`src/rtl/pc_fetch_unit_pkg.sv`:
```
// Shared definitions for the program-counter fetch unit: FSM encoding,
// PC arithmetic constants and the NOP instruction encoding.
package pc_fetch_unit_pkg;

    // Fetch FSM states
    typedef enum logic [1:0] {
        ST_IDLE  = 2'd0,
        ST_FETCH = 2'd1,
        ST_VALID = 2'd2,
        ST_ERR   = 2'd3
    } fetch_state_e;

    // Sequential PC step and the architectural r15 read-ahead offset
    localparam logic [31:0] PC_INC     = 32'd4;
    localparam logic [31:0] R15_OFFSET = 32'd8;

    // MOV r0,r0 -- shown to decode whenever no real instruction is held
    localparam logic [31:0] NOP_ENC    = 32'hE1A0_0000;

    // Force an address onto a word boundary
    function automatic logic [31:0] word_align(input logic [31:0] addr);
        return {addr[31:2], 2'b00};
    endfunction

endpackage

```
`src/rtl/pc_fetch_unit_watchdog.sv`:
```
// Fetch watchdog: counts cycles spent waiting for an instruction-memory
// acknowledge and flags expiry on the cycle the count reaches WAIT_MAX.
module fetch_watchdog #(
    parameter int WAIT_MAX = 16
) (
    input  logic clk,
    input  logic rst_n,
    input  logic clear_i,
    input  logic enable_i,
    output logic expired_o
);

    // Expiry fires during the WAIT_MAX-th enabled cycle, i.e. when the
    // count of previously elapsed cycles equals WAIT_MAX-1.
    localparam logic [7:0] LIMIT = 8'(WAIT_MAX - 1);

    logic [7:0] count_q;
    logic [7:0] count_d;

    // Next count: clear dominates, otherwise step while enabled
    always_comb begin
        count_d = count_q;
        if (clear_i) begin
            count_d = 8'd0;
        end else if (enable_i) begin
            count_d = count_q + 8'd1;
        end
    end

    // Counter register
    always_ff @(posedge clk or negedge rst_n) begin
        if (!rst_n) begin
            count_q <= 8'd0;
        end else begin
            count_q <= count_d;
        end
    end

    // A cycle that clears the counter (e.g. an acknowledge) never expires
    assign expired_o = enable_i && !clear_i && (count_q == LIMIT);

endmodule

```
`src/rtl/pc_fetch_unit.sv`:
```
// Program counter and instruction fetch front end. Issues one request per
// instruction over a req/ack handshake, holds the fetched word for decode
// (absorbing stalls), handles branch redirects that arrive mid-fetch, and
// parks in a sticky error state if memory stops answering.
module pc_fetch_unit
    import pc_fetch_unit_pkg::*;
#(
    parameter logic [31:0] RESET_ADDR = 32'h0000_0000,
    parameter int          WAIT_MAX   = 16,
    parameter logic [31:0] NOP_WORD   = NOP_ENC
) (
    input  logic        clk,
    input  logic        rst_n,
    output logic        imem_req_o,
    output logic [31:0] imem_addr_o,
    input  logic        imem_ack_i,
    input  logic [31:0] imem_rdata_i,
    input  logic        stall_i,
    input  logic        branch_taken_i,
    input  logic [31:0] branch_target_i,
    output logic [31:0] instr_o,
    output logic        instr_valid_o,
    output logic [31:0] pc_out_o,
    output logic [31:0] r15_o,
    output logic        fetch_err_o
);

    localparam logic [31:0] RESET_PC = word_align(RESET_ADDR);

    fetch_state_e state_q, state_d;

    logic [31:0] pc_q,        pc_d;
    logic [31:0] pend_pc_q,   pend_pc_d;
    logic        redirect_q,  redirect_d;
    logic [31:0] instr_q,     instr_d;
    logic        instr_vld_q, instr_vld_d;
    logic        fetch_err_q, fetch_err_d;

    logic        in_fetch;
    logic        wd_clear;
    logic        wd_expired;
    logic [31:0] target_aligned;
    logic        unused_target_bits;

    assign in_fetch       = (state_q == ST_FETCH);
    assign target_aligned = word_align(branch_target_i);

    // Low target bits are architecturally don't-care
    assign unused_target_bits = ^branch_target_i[1:0];

    // Restart the wait count whenever memory answers or we are not fetching,
    // so every new request gets the full WAIT_MAX budget.
    assign wd_clear = imem_ack_i || !in_fetch;

    fetch_watchdog #(
        .WAIT_MAX (WAIT_MAX)
    ) u_watchdog (
        .clk       (clk),
        .rst_n     (rst_n),
        .clear_i   (wd_clear),
        .enable_i  (in_fetch),
        .expired_o (wd_expired)
    );

    // State register
    always_ff @(posedge clk or negedge rst_n) begin
        if (!rst_n) begin
            state_q <= ST_IDLE;
        end else begin
            state_q <= state_d;
        end
    end

    // Next-state logic
    always_comb begin
        state_d = state_q;
        unique case (state_q)
            ST_IDLE: begin
                state_d = ST_FETCH;
            end
            ST_FETCH: begin
                if (wd_expired) begin
                    state_d = ST_ERR;
                end else if (imem_ack_i && !branch_taken_i && !redirect_q) begin
                    state_d = ST_VALID;
                end
            end
            ST_VALID: begin
                if (branch_taken_i || !stall_i) begin
                    state_d = ST_FETCH;
                end
            end
            ST_ERR: begin
                state_d = ST_ERR;
            end
            default: begin
                state_d = ST_IDLE;
            end
        endcase
    end

    // Output logic: the request is simply "we are in FETCH", so an async
    // reset (which forces IDLE) drops it immediately.
    always_comb begin
        imem_req_o = 1'b0;
        if (state_q == ST_FETCH) begin
            imem_req_o = 1'b1;
        end
    end

    // Datapath next values: PC, pending redirect, held instruction, error
    always_comb begin
        pc_d        = pc_q;
        pend_pc_d   = pend_pc_q;
        redirect_d  = redirect_q;
        instr_d     = instr_q;
        instr_vld_d = instr_vld_q;
        fetch_err_d = fetch_err_q;
        unique case (state_q)
            ST_IDLE: begin
                instr_vld_d = 1'b0;
            end
            ST_FETCH: begin
                if (wd_expired) begin
                    fetch_err_d = 1'b1;
                    instr_vld_d = 1'b0;
                end else if (branch_taken_i) begin
                    if (imem_ack_i) begin
                        // Word in flight belongs to the old path: drop it
                        pc_d       = target_aligned;
                        redirect_d = 1'b0;
                    end else begin
                        // Keep the outstanding request stable; redirect on ack
                        pend_pc_d  = target_aligned;
                        redirect_d = 1'b1;
                    end
                end else if (imem_ack_i) begin
                    if (redirect_q) begin
                        pc_d       = pend_pc_q;
                        redirect_d = 1'b0;
                    end else begin
                        instr_d     = imem_rdata_i;
                        instr_vld_d = 1'b1;
                    end
                end
            end
            ST_VALID: begin
                if (branch_taken_i) begin
                    pc_d        = target_aligned;
                    instr_d     = NOP_WORD;
                    instr_vld_d = 1'b0;
                end else if (!stall_i) begin
                    pc_d        = pc_q + PC_INC;
                    instr_d     = NOP_WORD;
                    instr_vld_d = 1'b0;
                end
            end
            ST_ERR: begin
                instr_vld_d = 1'b0;
                fetch_err_d = 1'b1;
            end
            default: begin
                instr_vld_d = 1'b0;
            end
        endcase
    end

    // Datapath registers
    always_ff @(posedge clk or negedge rst_n) begin
        if (!rst_n) begin
            pc_q        <= RESET_PC;
            pend_pc_q   <= RESET_PC;
            redirect_q  <= 1'b0;
            instr_q     <= NOP_WORD;
            instr_vld_q <= 1'b0;
            fetch_err_q <= 1'b0;
        end else begin
            pc_q        <= pc_d;
            pend_pc_q   <= pend_pc_d;
            redirect_q  <= redirect_d;
            instr_q     <= instr_d;
            instr_vld_q <= instr_vld_d;
            fetch_err_q <= fetch_err_d;
        end
    end

    // The PC only advances when the held word is released, so it doubles
    // as the address of the instruction presented to decode.
    assign imem_addr_o   = pc_q;
    assign pc_out_o      = pc_q;
    assign r15_o         = pc_q + R15_OFFSET;
    assign instr_o       = instr_q;
    assign instr_valid_o = instr_vld_q;
    assign fetch_err_o   = fetch_err_q;

endmodule
```
`config.mk`:
```
export PLATFORM = ihp-sg13g2
export DESIGN_NAME = pc_fetch_unit
export DESIGN_NICKNAME = d
export VERILOG_FILES = /design/src/rtl/pc_fetch_unit_pkg.sv /design/src/rtl/pc_fetch_unit_watchdog.sv /design/src/rtl/pc_fetch_unit.sv
export SDC_FILE = /design/constraint.sdc
export NUM_CORES = 1
export LEC_CHECK = 0
export ABC_AREA = 0
export BUFFER_PORTS_ARGS = -buffer_cell sg13g2_buf_2
export CORE_MARGIN = 20
export CORE_UTILIZATION = 47
export CTS_CLUSTER_DIAMETER = 120
export DETAILED_ROUTE_END_ITERATION = 6
export HOLD_SLACK_MARGIN = 0.06
export PLACE_DENSITY = 0.74
export SETUP_SLACK_MARGIN = 0.2
export SYNTH_ARGS = -nofsm -noshare
export SYNTH_HDL_FRONTEND = slang
export SYNTH_SLANG_ARGS = --single-unit
```
`constraint.sdc`:
```
create_clock -name clk -period 1.88 [get_ports clk]
set_input_delay 0.188 -clock clk [delete_from_list [all_inputs] [get_ports clk]]
set_output_delay 0.188 -clock clk [all_outputs]
set_load 0.01 [all_outputs]
```
==> impl_metrics.json, run 1 <==
{
  "ant_nets": 0,
  "grt_pass1_wl_mm": 41.6,
  "die_y_um": 195,
  "cts_tree": "built",
  "fin_nets": 1049,
  "clock-sinks": 105,
  "firstDrtPassIters": 4,
  "grt_pass1_vias": 5869,
  "synth.avg_cell_area_um2": 15.7,
  "stdcell_count": 985,
  "fin_skew_ns": 0.00431,
  "gp_congestion": 0.564,
  "tns_ns": 0,
  "totalWireLength_mm": 27.7,
  "synth_area_um2": 11300,
  "drc": 0,
  "slew_headroom": 0.846,
  "drv_fanout": 1,
  "syn_inst": 718,
  "stdcell_area_um2": 14300,
  "wl_metal4_mm": 1.11,
  "grt_usage": 0.0950,
  "diodes": 0,
  "status": "finished, violations left",
  "layout_common_cells": "206 x buf_2, 108 x buf_1, 95 x dfrbpq_1",
  "vias": 5968,
  "cap_violations": 0,
  "htree_levels": 4,
  "rows": 40,
  "max_freq_mhz": 606,
  "ys.flop_type": "dfrbpq_1",
  "dp_cells": 905,
  "cp-startpoint": "imem_addr_o[26]",
  "antenna_found_initial": 0,
  "min-delay-start": "imem_rdata_i[21]",
  "clock_latency_ns": 0.29,
  "synth_seq_cells": 105,
  "yosysWarnings": 1,
  "power_density_nw_per_um2": 676,
  "metal3_length_mm": 11.7,
  "die_x_um": 195,
  "placed_area_um2": 12800,
  "worstPathMaxFanout": 8,
  "p_leak_nw": 669,
  "synth_cell_types": 34,
  "grt_max_degree": 17,
  "syn_to_final_growth_pct": 27.2,
  "drt_iter0_drc": 407,
  "synthXorXnorAreaFrac": 0.0464,
  "synth_seq_area_share": 0.457,
  "hold_slack_ns": 0.0866,
  "via_per_inst": 6.06,
  "drive_gt1_frac": 0.258,
  "dieArea_um2": 37900,
  "synthMuxAreaShare": 0.0500,
  "fill_cells": 1208,
  "worstPathRequired_ns": 1.69,
  "routedWlPerCell_um": 28.1,
  "grt_setup_unrepaired": "yes",
  "r2r-start": "imem_addr_o[4]",
  "wl_metal2_mm": 14.9,
  "cts-root-buf": "buf_8",
  "synth-simple-area-share": 0.235,
  "io_pins": 200,
  "path_class": "reg2out",
  "hold_class": "in2reg",
  "cts_buffer_depth": 2,
  "reg2reg_slack_ns": 0.36,
  "cts_inserted_buffers": 17,
  "critPathArrivalTime_ns": 1.46,
  "start_util": 0.482,
  "finalHoldViolations": 0,
  "violations": "max-fanout violations",
  "synth-compound-area-share": 0.114,
  "hpwl_mm": 21.5,
  "final_common_cell": "buf_2",
  "synth_comb_area_leader": "simple AND/OR/NAND/NOR gates",
  "ir_drop_uv": 24200,
  "io_buffers": 191,
  "grt.overflow.total": 0,
  "period_minus_slack_ns": 1.65,
  "path_clk_slew_ns": 0.03,
  "cp-end-kind": "output port",
  "nWellTaps": 0,
  "finalSetupViolations": 0,
  "tightest_slew_ns": 0.385,
  "period_share": 0.878,
  "core-area_um2": 23400,
  "cp-start-kind": "register",
  "slew_viol_final": 0
}
[worst max-delay path: stages (launching register included)]
cell and delay, ns:
dfrbpq_2 0.23, and4_1 0.22, and4_1 0.23, and4_2 0.24
nand2_2 0.06, xnor2_1 0.10, buf_2 0.10
[metal layers]
| layer | vias up | global-route usage | share of wire |
|---|---|---|---|
| Metal5 | - | 0 | 0.00061 |
| Metal4 | 2 | 0 | 0.040 |
| Metal3 | 201 | 0.143 | 0.42 |
| Metal2 | 2718 | 0.250 | 0.54 |
| Metal1 | 3047 | - | - |
[kinds of logic after synthesis]
family,Yosys count
mux,31
flops,105
buf+inv,129
simple gates,290
xor+xnor,36
compound gates,126
other cells,1
[stage by stage]
step	total power, mW	util	setup WS (ns)
CTS	9.66	0.603	0.201
global placement	7.59	0.548	0.356
finish	9.68	0.613	0.230
detailed placement	7.65	0.548	0.291
floorplan	6.47	-	0.486
global route	10.1	0.613	0.138
[what timing repair did]
item | 4_1_cts | 5_1_grt
pin swaps | 11 | 11
gates resized for setup | 9 | 17
cloned | 0 | 0
endpoints found under the setup margin | 22 | 26
endpoints found under the hold margin | 24 | 1
hold buffers | 24 | 1
setup buffers | 12 | 19
[report_power, final]
part,internal (mW),switching (mW)
Combinational,1.44,1.57
Sequential,4.30,0.443
Clock,1.28,0.645
Total,7.02,2.66
[synth_stat cells (all sizes together) (2+ instances only)]
library cell,n,share of area
buf,106,0.086
dfrbpq,105,0.46
nand2,89,0.057
o21ai,62,0.050
nor2,41,0.027
mux2,31,0.050
nand4,27,0.026
nor2b,27,0.022
nand3,25,0.020
a21oi,23,0.019
inv,23,0.011
xnor2,23,0.030
nor3,22,0.020
a22oi,18,0.017
a221oi,13,0.017
xor2,13,0.017
or2,11,0.0089
a21o,10,0.011
nor4,10,0.013
or4,9,0.012
and3,8,0.0090
and2,7,0.0056
and4,6,0.0077
nand2b,5,0.0040
nand3b,2,0.0023
[path summary, 6_finish.rpt]
path	end	cells past startpoint
max in group asynchronous	instr_o[30]	3
min in group asynchronous	imem_addr_o[19]	1
max	r15_o[31]	6
max reg2reg	imem_addr_o[31]	7
min	instr_o[21]	3
min reg2reg	instr_o[17]	2
[registers in the layout, summed over array words and instances, names as in the netlist]
register,cells
fetch_err_o,1
state_q,2
instr_o,32
u_watchdog.count_q,8
redirect_q,1
instr_valid_o,1
imem_addr_o,30
pend_pc_q,30
[final cells by class]
type                       count  area, um^2  area share
sequential                   105        5160       0.361
multi-input combinational    483        5050       0.352
clock inverter                 7        38.1     0.00266
timing repair buffer         344        3150       0.220
inverter                      23         125     0.00875
clock buffer                  17         749      0.0523
tie                            6        43.5     0.00304
Note: power is estimated with default switching activity, not from simulation.
==> inputs of run 2 (changes only) <==
--- a/config.mk
+++ b/config.mk
@@ -13,6 +13,7 @@
 export DETAILED_ROUTE_END_ITERATION = 6
 export HOLD_SLACK_MARGIN = 0.06
 export PLACE_DENSITY = 0.74
+export RECOVER_POWER = 50
 export SETUP_SLACK_MARGIN = 0.2
 export SYNTH_ARGS = -nofsm -noshare
 export SYNTH_HDL_FRONTEND = slang
==> impl_metrics.json, run 2 (synthesized netlist as in run 1, its figures left out) <==
{
  "crit_family": "simple AND/OR/NAND/NOR gates",
  "tightest_slew_ns": 0.383,
  "io_pins": 200,
  "routedWlPerCell_um": 28.1,
  "seq_power_share": 0.493,
  "power_density_nw_per_um2": 674,
  "grt_usage": 0.0950,
  "largest_reg_flops": 32,
  "drc": 0,
  "die_x_um": 195,
  "path_clk_slew_ns": 0.03,
  "critical_path.cell_chain": "and4_1, and4_1, and4_2, nand2_2, xnor2_1, buf_2",
  "firstDrtPassIters": 4,
  "dp_cells": 905,
  "drive_gt1_frac": 0.196,
  "grt_max_degree": 17,
  "core-area_um2": 23400,
  "clock_latency_ns": 0.30,
  "io_buffers": 191,
  "ir_drop_uv": 25800,
  "r2r-start": "imem_addr_o[4]",
  "pwr-share-comb": 0.305,
  "p_total_mw": 9.57,
  "grt_pass1_vias": 5869,
  "period_share": 0.905,
  "critical_path_buf_inv_count": 1,
  "setup_ws_ns": 0.178,
  "grt.overflow.total": 0,
  "finalSetupViolations": 0,
  "stdcell_count": 985,
  "dieArea_um2": 37900,
  "min-delay-start": "imem_rdata_i[21]",
  "critPathArrivalTime_ns": 1.51,
  "r2r_cells": 7,
  "cp_slowest_cell": "dfrbpq_1",
  "tns_ns": 0,
  "seq_area_um2": 5150,
  "vias": 5978,
  "cts_inserted_buffers": 17,
  "clkPwrFrac": 0.202,
  "worstPathRequired_ns": 1.69,
  "grt_pass1_wl_mm": 41.6,
  "via_per_inst": 6.07,
  "worstPathMaxFanout": 8,
  "slew_viol_final": 0,
  "layout_common_cells": "162 x buf_1, 153 x buf_2, 102 x dfrbpq_1",
  "finalHoldViolations": 0,
  "slew_headroom": 0.847,
  "cp-start-kind": "register",
  "pre_cts_ws_ns": 0.291,
  "period_minus_slack_ns": 1.70,
  "stdcell_area_um2": 14200,
  "totalWireLength_mm": 27.6,
  "drt_iter0_drc": 349,
  "whs_path_depth": 3,
  "nWellTaps": 0,
  "fin_nets": 1049,
  "drv_fanout": 1,
  "post-route-util": 0.608,
  "hpwl_mm": 21.5,
  "worst_path_most_repeated_cell": "and4_1",
  "die_y_um": 195,
  "fin_skew_ns": 0.00428,
  "reg2reg_slack_ns": 0.35,
  "cap_violations": 0,
  "cts_tree": "built",
  "htree_levels": 4,
  "switchingPower_mw": 2.65,
  "cp-end-kind": "output port",
  "multi_input_area_um2": 5050,
  "critPathMaxStageDelay_ns": 0.27,
  "rows": 40,
  "start_util": 0.482,
  "cts_buffer_depth": 2,
  "hold_slack_ns": 0.0861,
  "fill_cells": 1242,
  "status": "finished, violations left",
  "clock-sinks": 105,
  "sw_frac_of_total": 0.277,
  "hold_end": "instr_o[21]",
  "gp_congestion": 0.564,
  "diodes": 0,
  "violations": "max-fanout violations",
  "p_leak_nw": 667,
  "syn_to_final_growth_pct": 26.2,
  "internal_power_mw": 6.92,
  "crit-reg2reg-capture": "imem_addr_o[31]",
  "hold_class": "in2reg",
  "final_common_cell": "buf_1",
  "placed_area_um2": 12800,
  "cts-root-buf": "buf_8",
  "grt_setup_unrepaired": "yes",
  "ant_nets": 0,
  "path_class": "reg2out",
  "max_freq_mhz": 588,
  "antenna_found_initial": 0
}
## run 2: layout make-up
class | instances | share of cell area
repair buffers | 344 | 0.215
multi-input cells | 483 | 0.355
inverters | 23 | 0.00882
clock buffers | 17 | 0.0528
flip-flops and latches | 105 | 0.363
clock inverters | 7 | 0.00268
tie cells | 6 | 0.00307
## run 2: worst reg2reg max path: stages, from the launching register on
cell and delay [ns]:
dfrbpq_1 0.21, nand4_1 0.17, buf_2 0.15, buf_1 0.10, nor4_2 0.30, nand4_1 0.23
or4_1 0.20, nand4_1 0.05
## run 2: what timing repair did
item	4_1_cts	5_1_grt
pin swaps	11	11
setup buffers	12	19
hold endpoints to repair	24	1
resized for setup	9	17
setup endpoints to repair	22	26
hold buffers	24	1
## run 2: power groups by stage
stage               Clock (mW)  Sequential [mW]  Combinational [mW]
CTS                       1.96             4.74                2.97
finish                    1.93             4.72                2.92
global route              2.01             4.80                3.21
detailed placement           0             4.75                2.91
global placement             0             4.72                2.87
floorplan                    0             4.70                1.77
## run 2: how the worst max path moves through the flow
| stage | start | to | slack, ns | cells after the start |
|---|---|---|---|---|
| 2_1_floorplan | imem_addr_o[7] | r15_o[26] | 0.49 | 7 |
| 3_3_place_gp | imem_addr_o[6] | r15_o[28] | 0.36 | 6 |
| 3_5_place_dp | imem_addr_o[7] | r15_o[21] | 0.29 | 7 |
| 4_1_cts | imem_addr_o[7] | r15_o[27] | 0.20 | 8 |
| 5_1_grt | imem_addr_o[23] | r15_o[31] | 0.09 | 6 |
| 6_report | imem_addr_o[26] | r15_o[31] | 0.18 | 6 |
## run 2: per-layer routing
layer,up-vias,GRT usage,wire length (um)
Metal5,-,0,35
Metal2,2731,0.250,14800
Metal4,4,0,1140
Metal3,200,0.143,11700
Metal1,3043,-,-
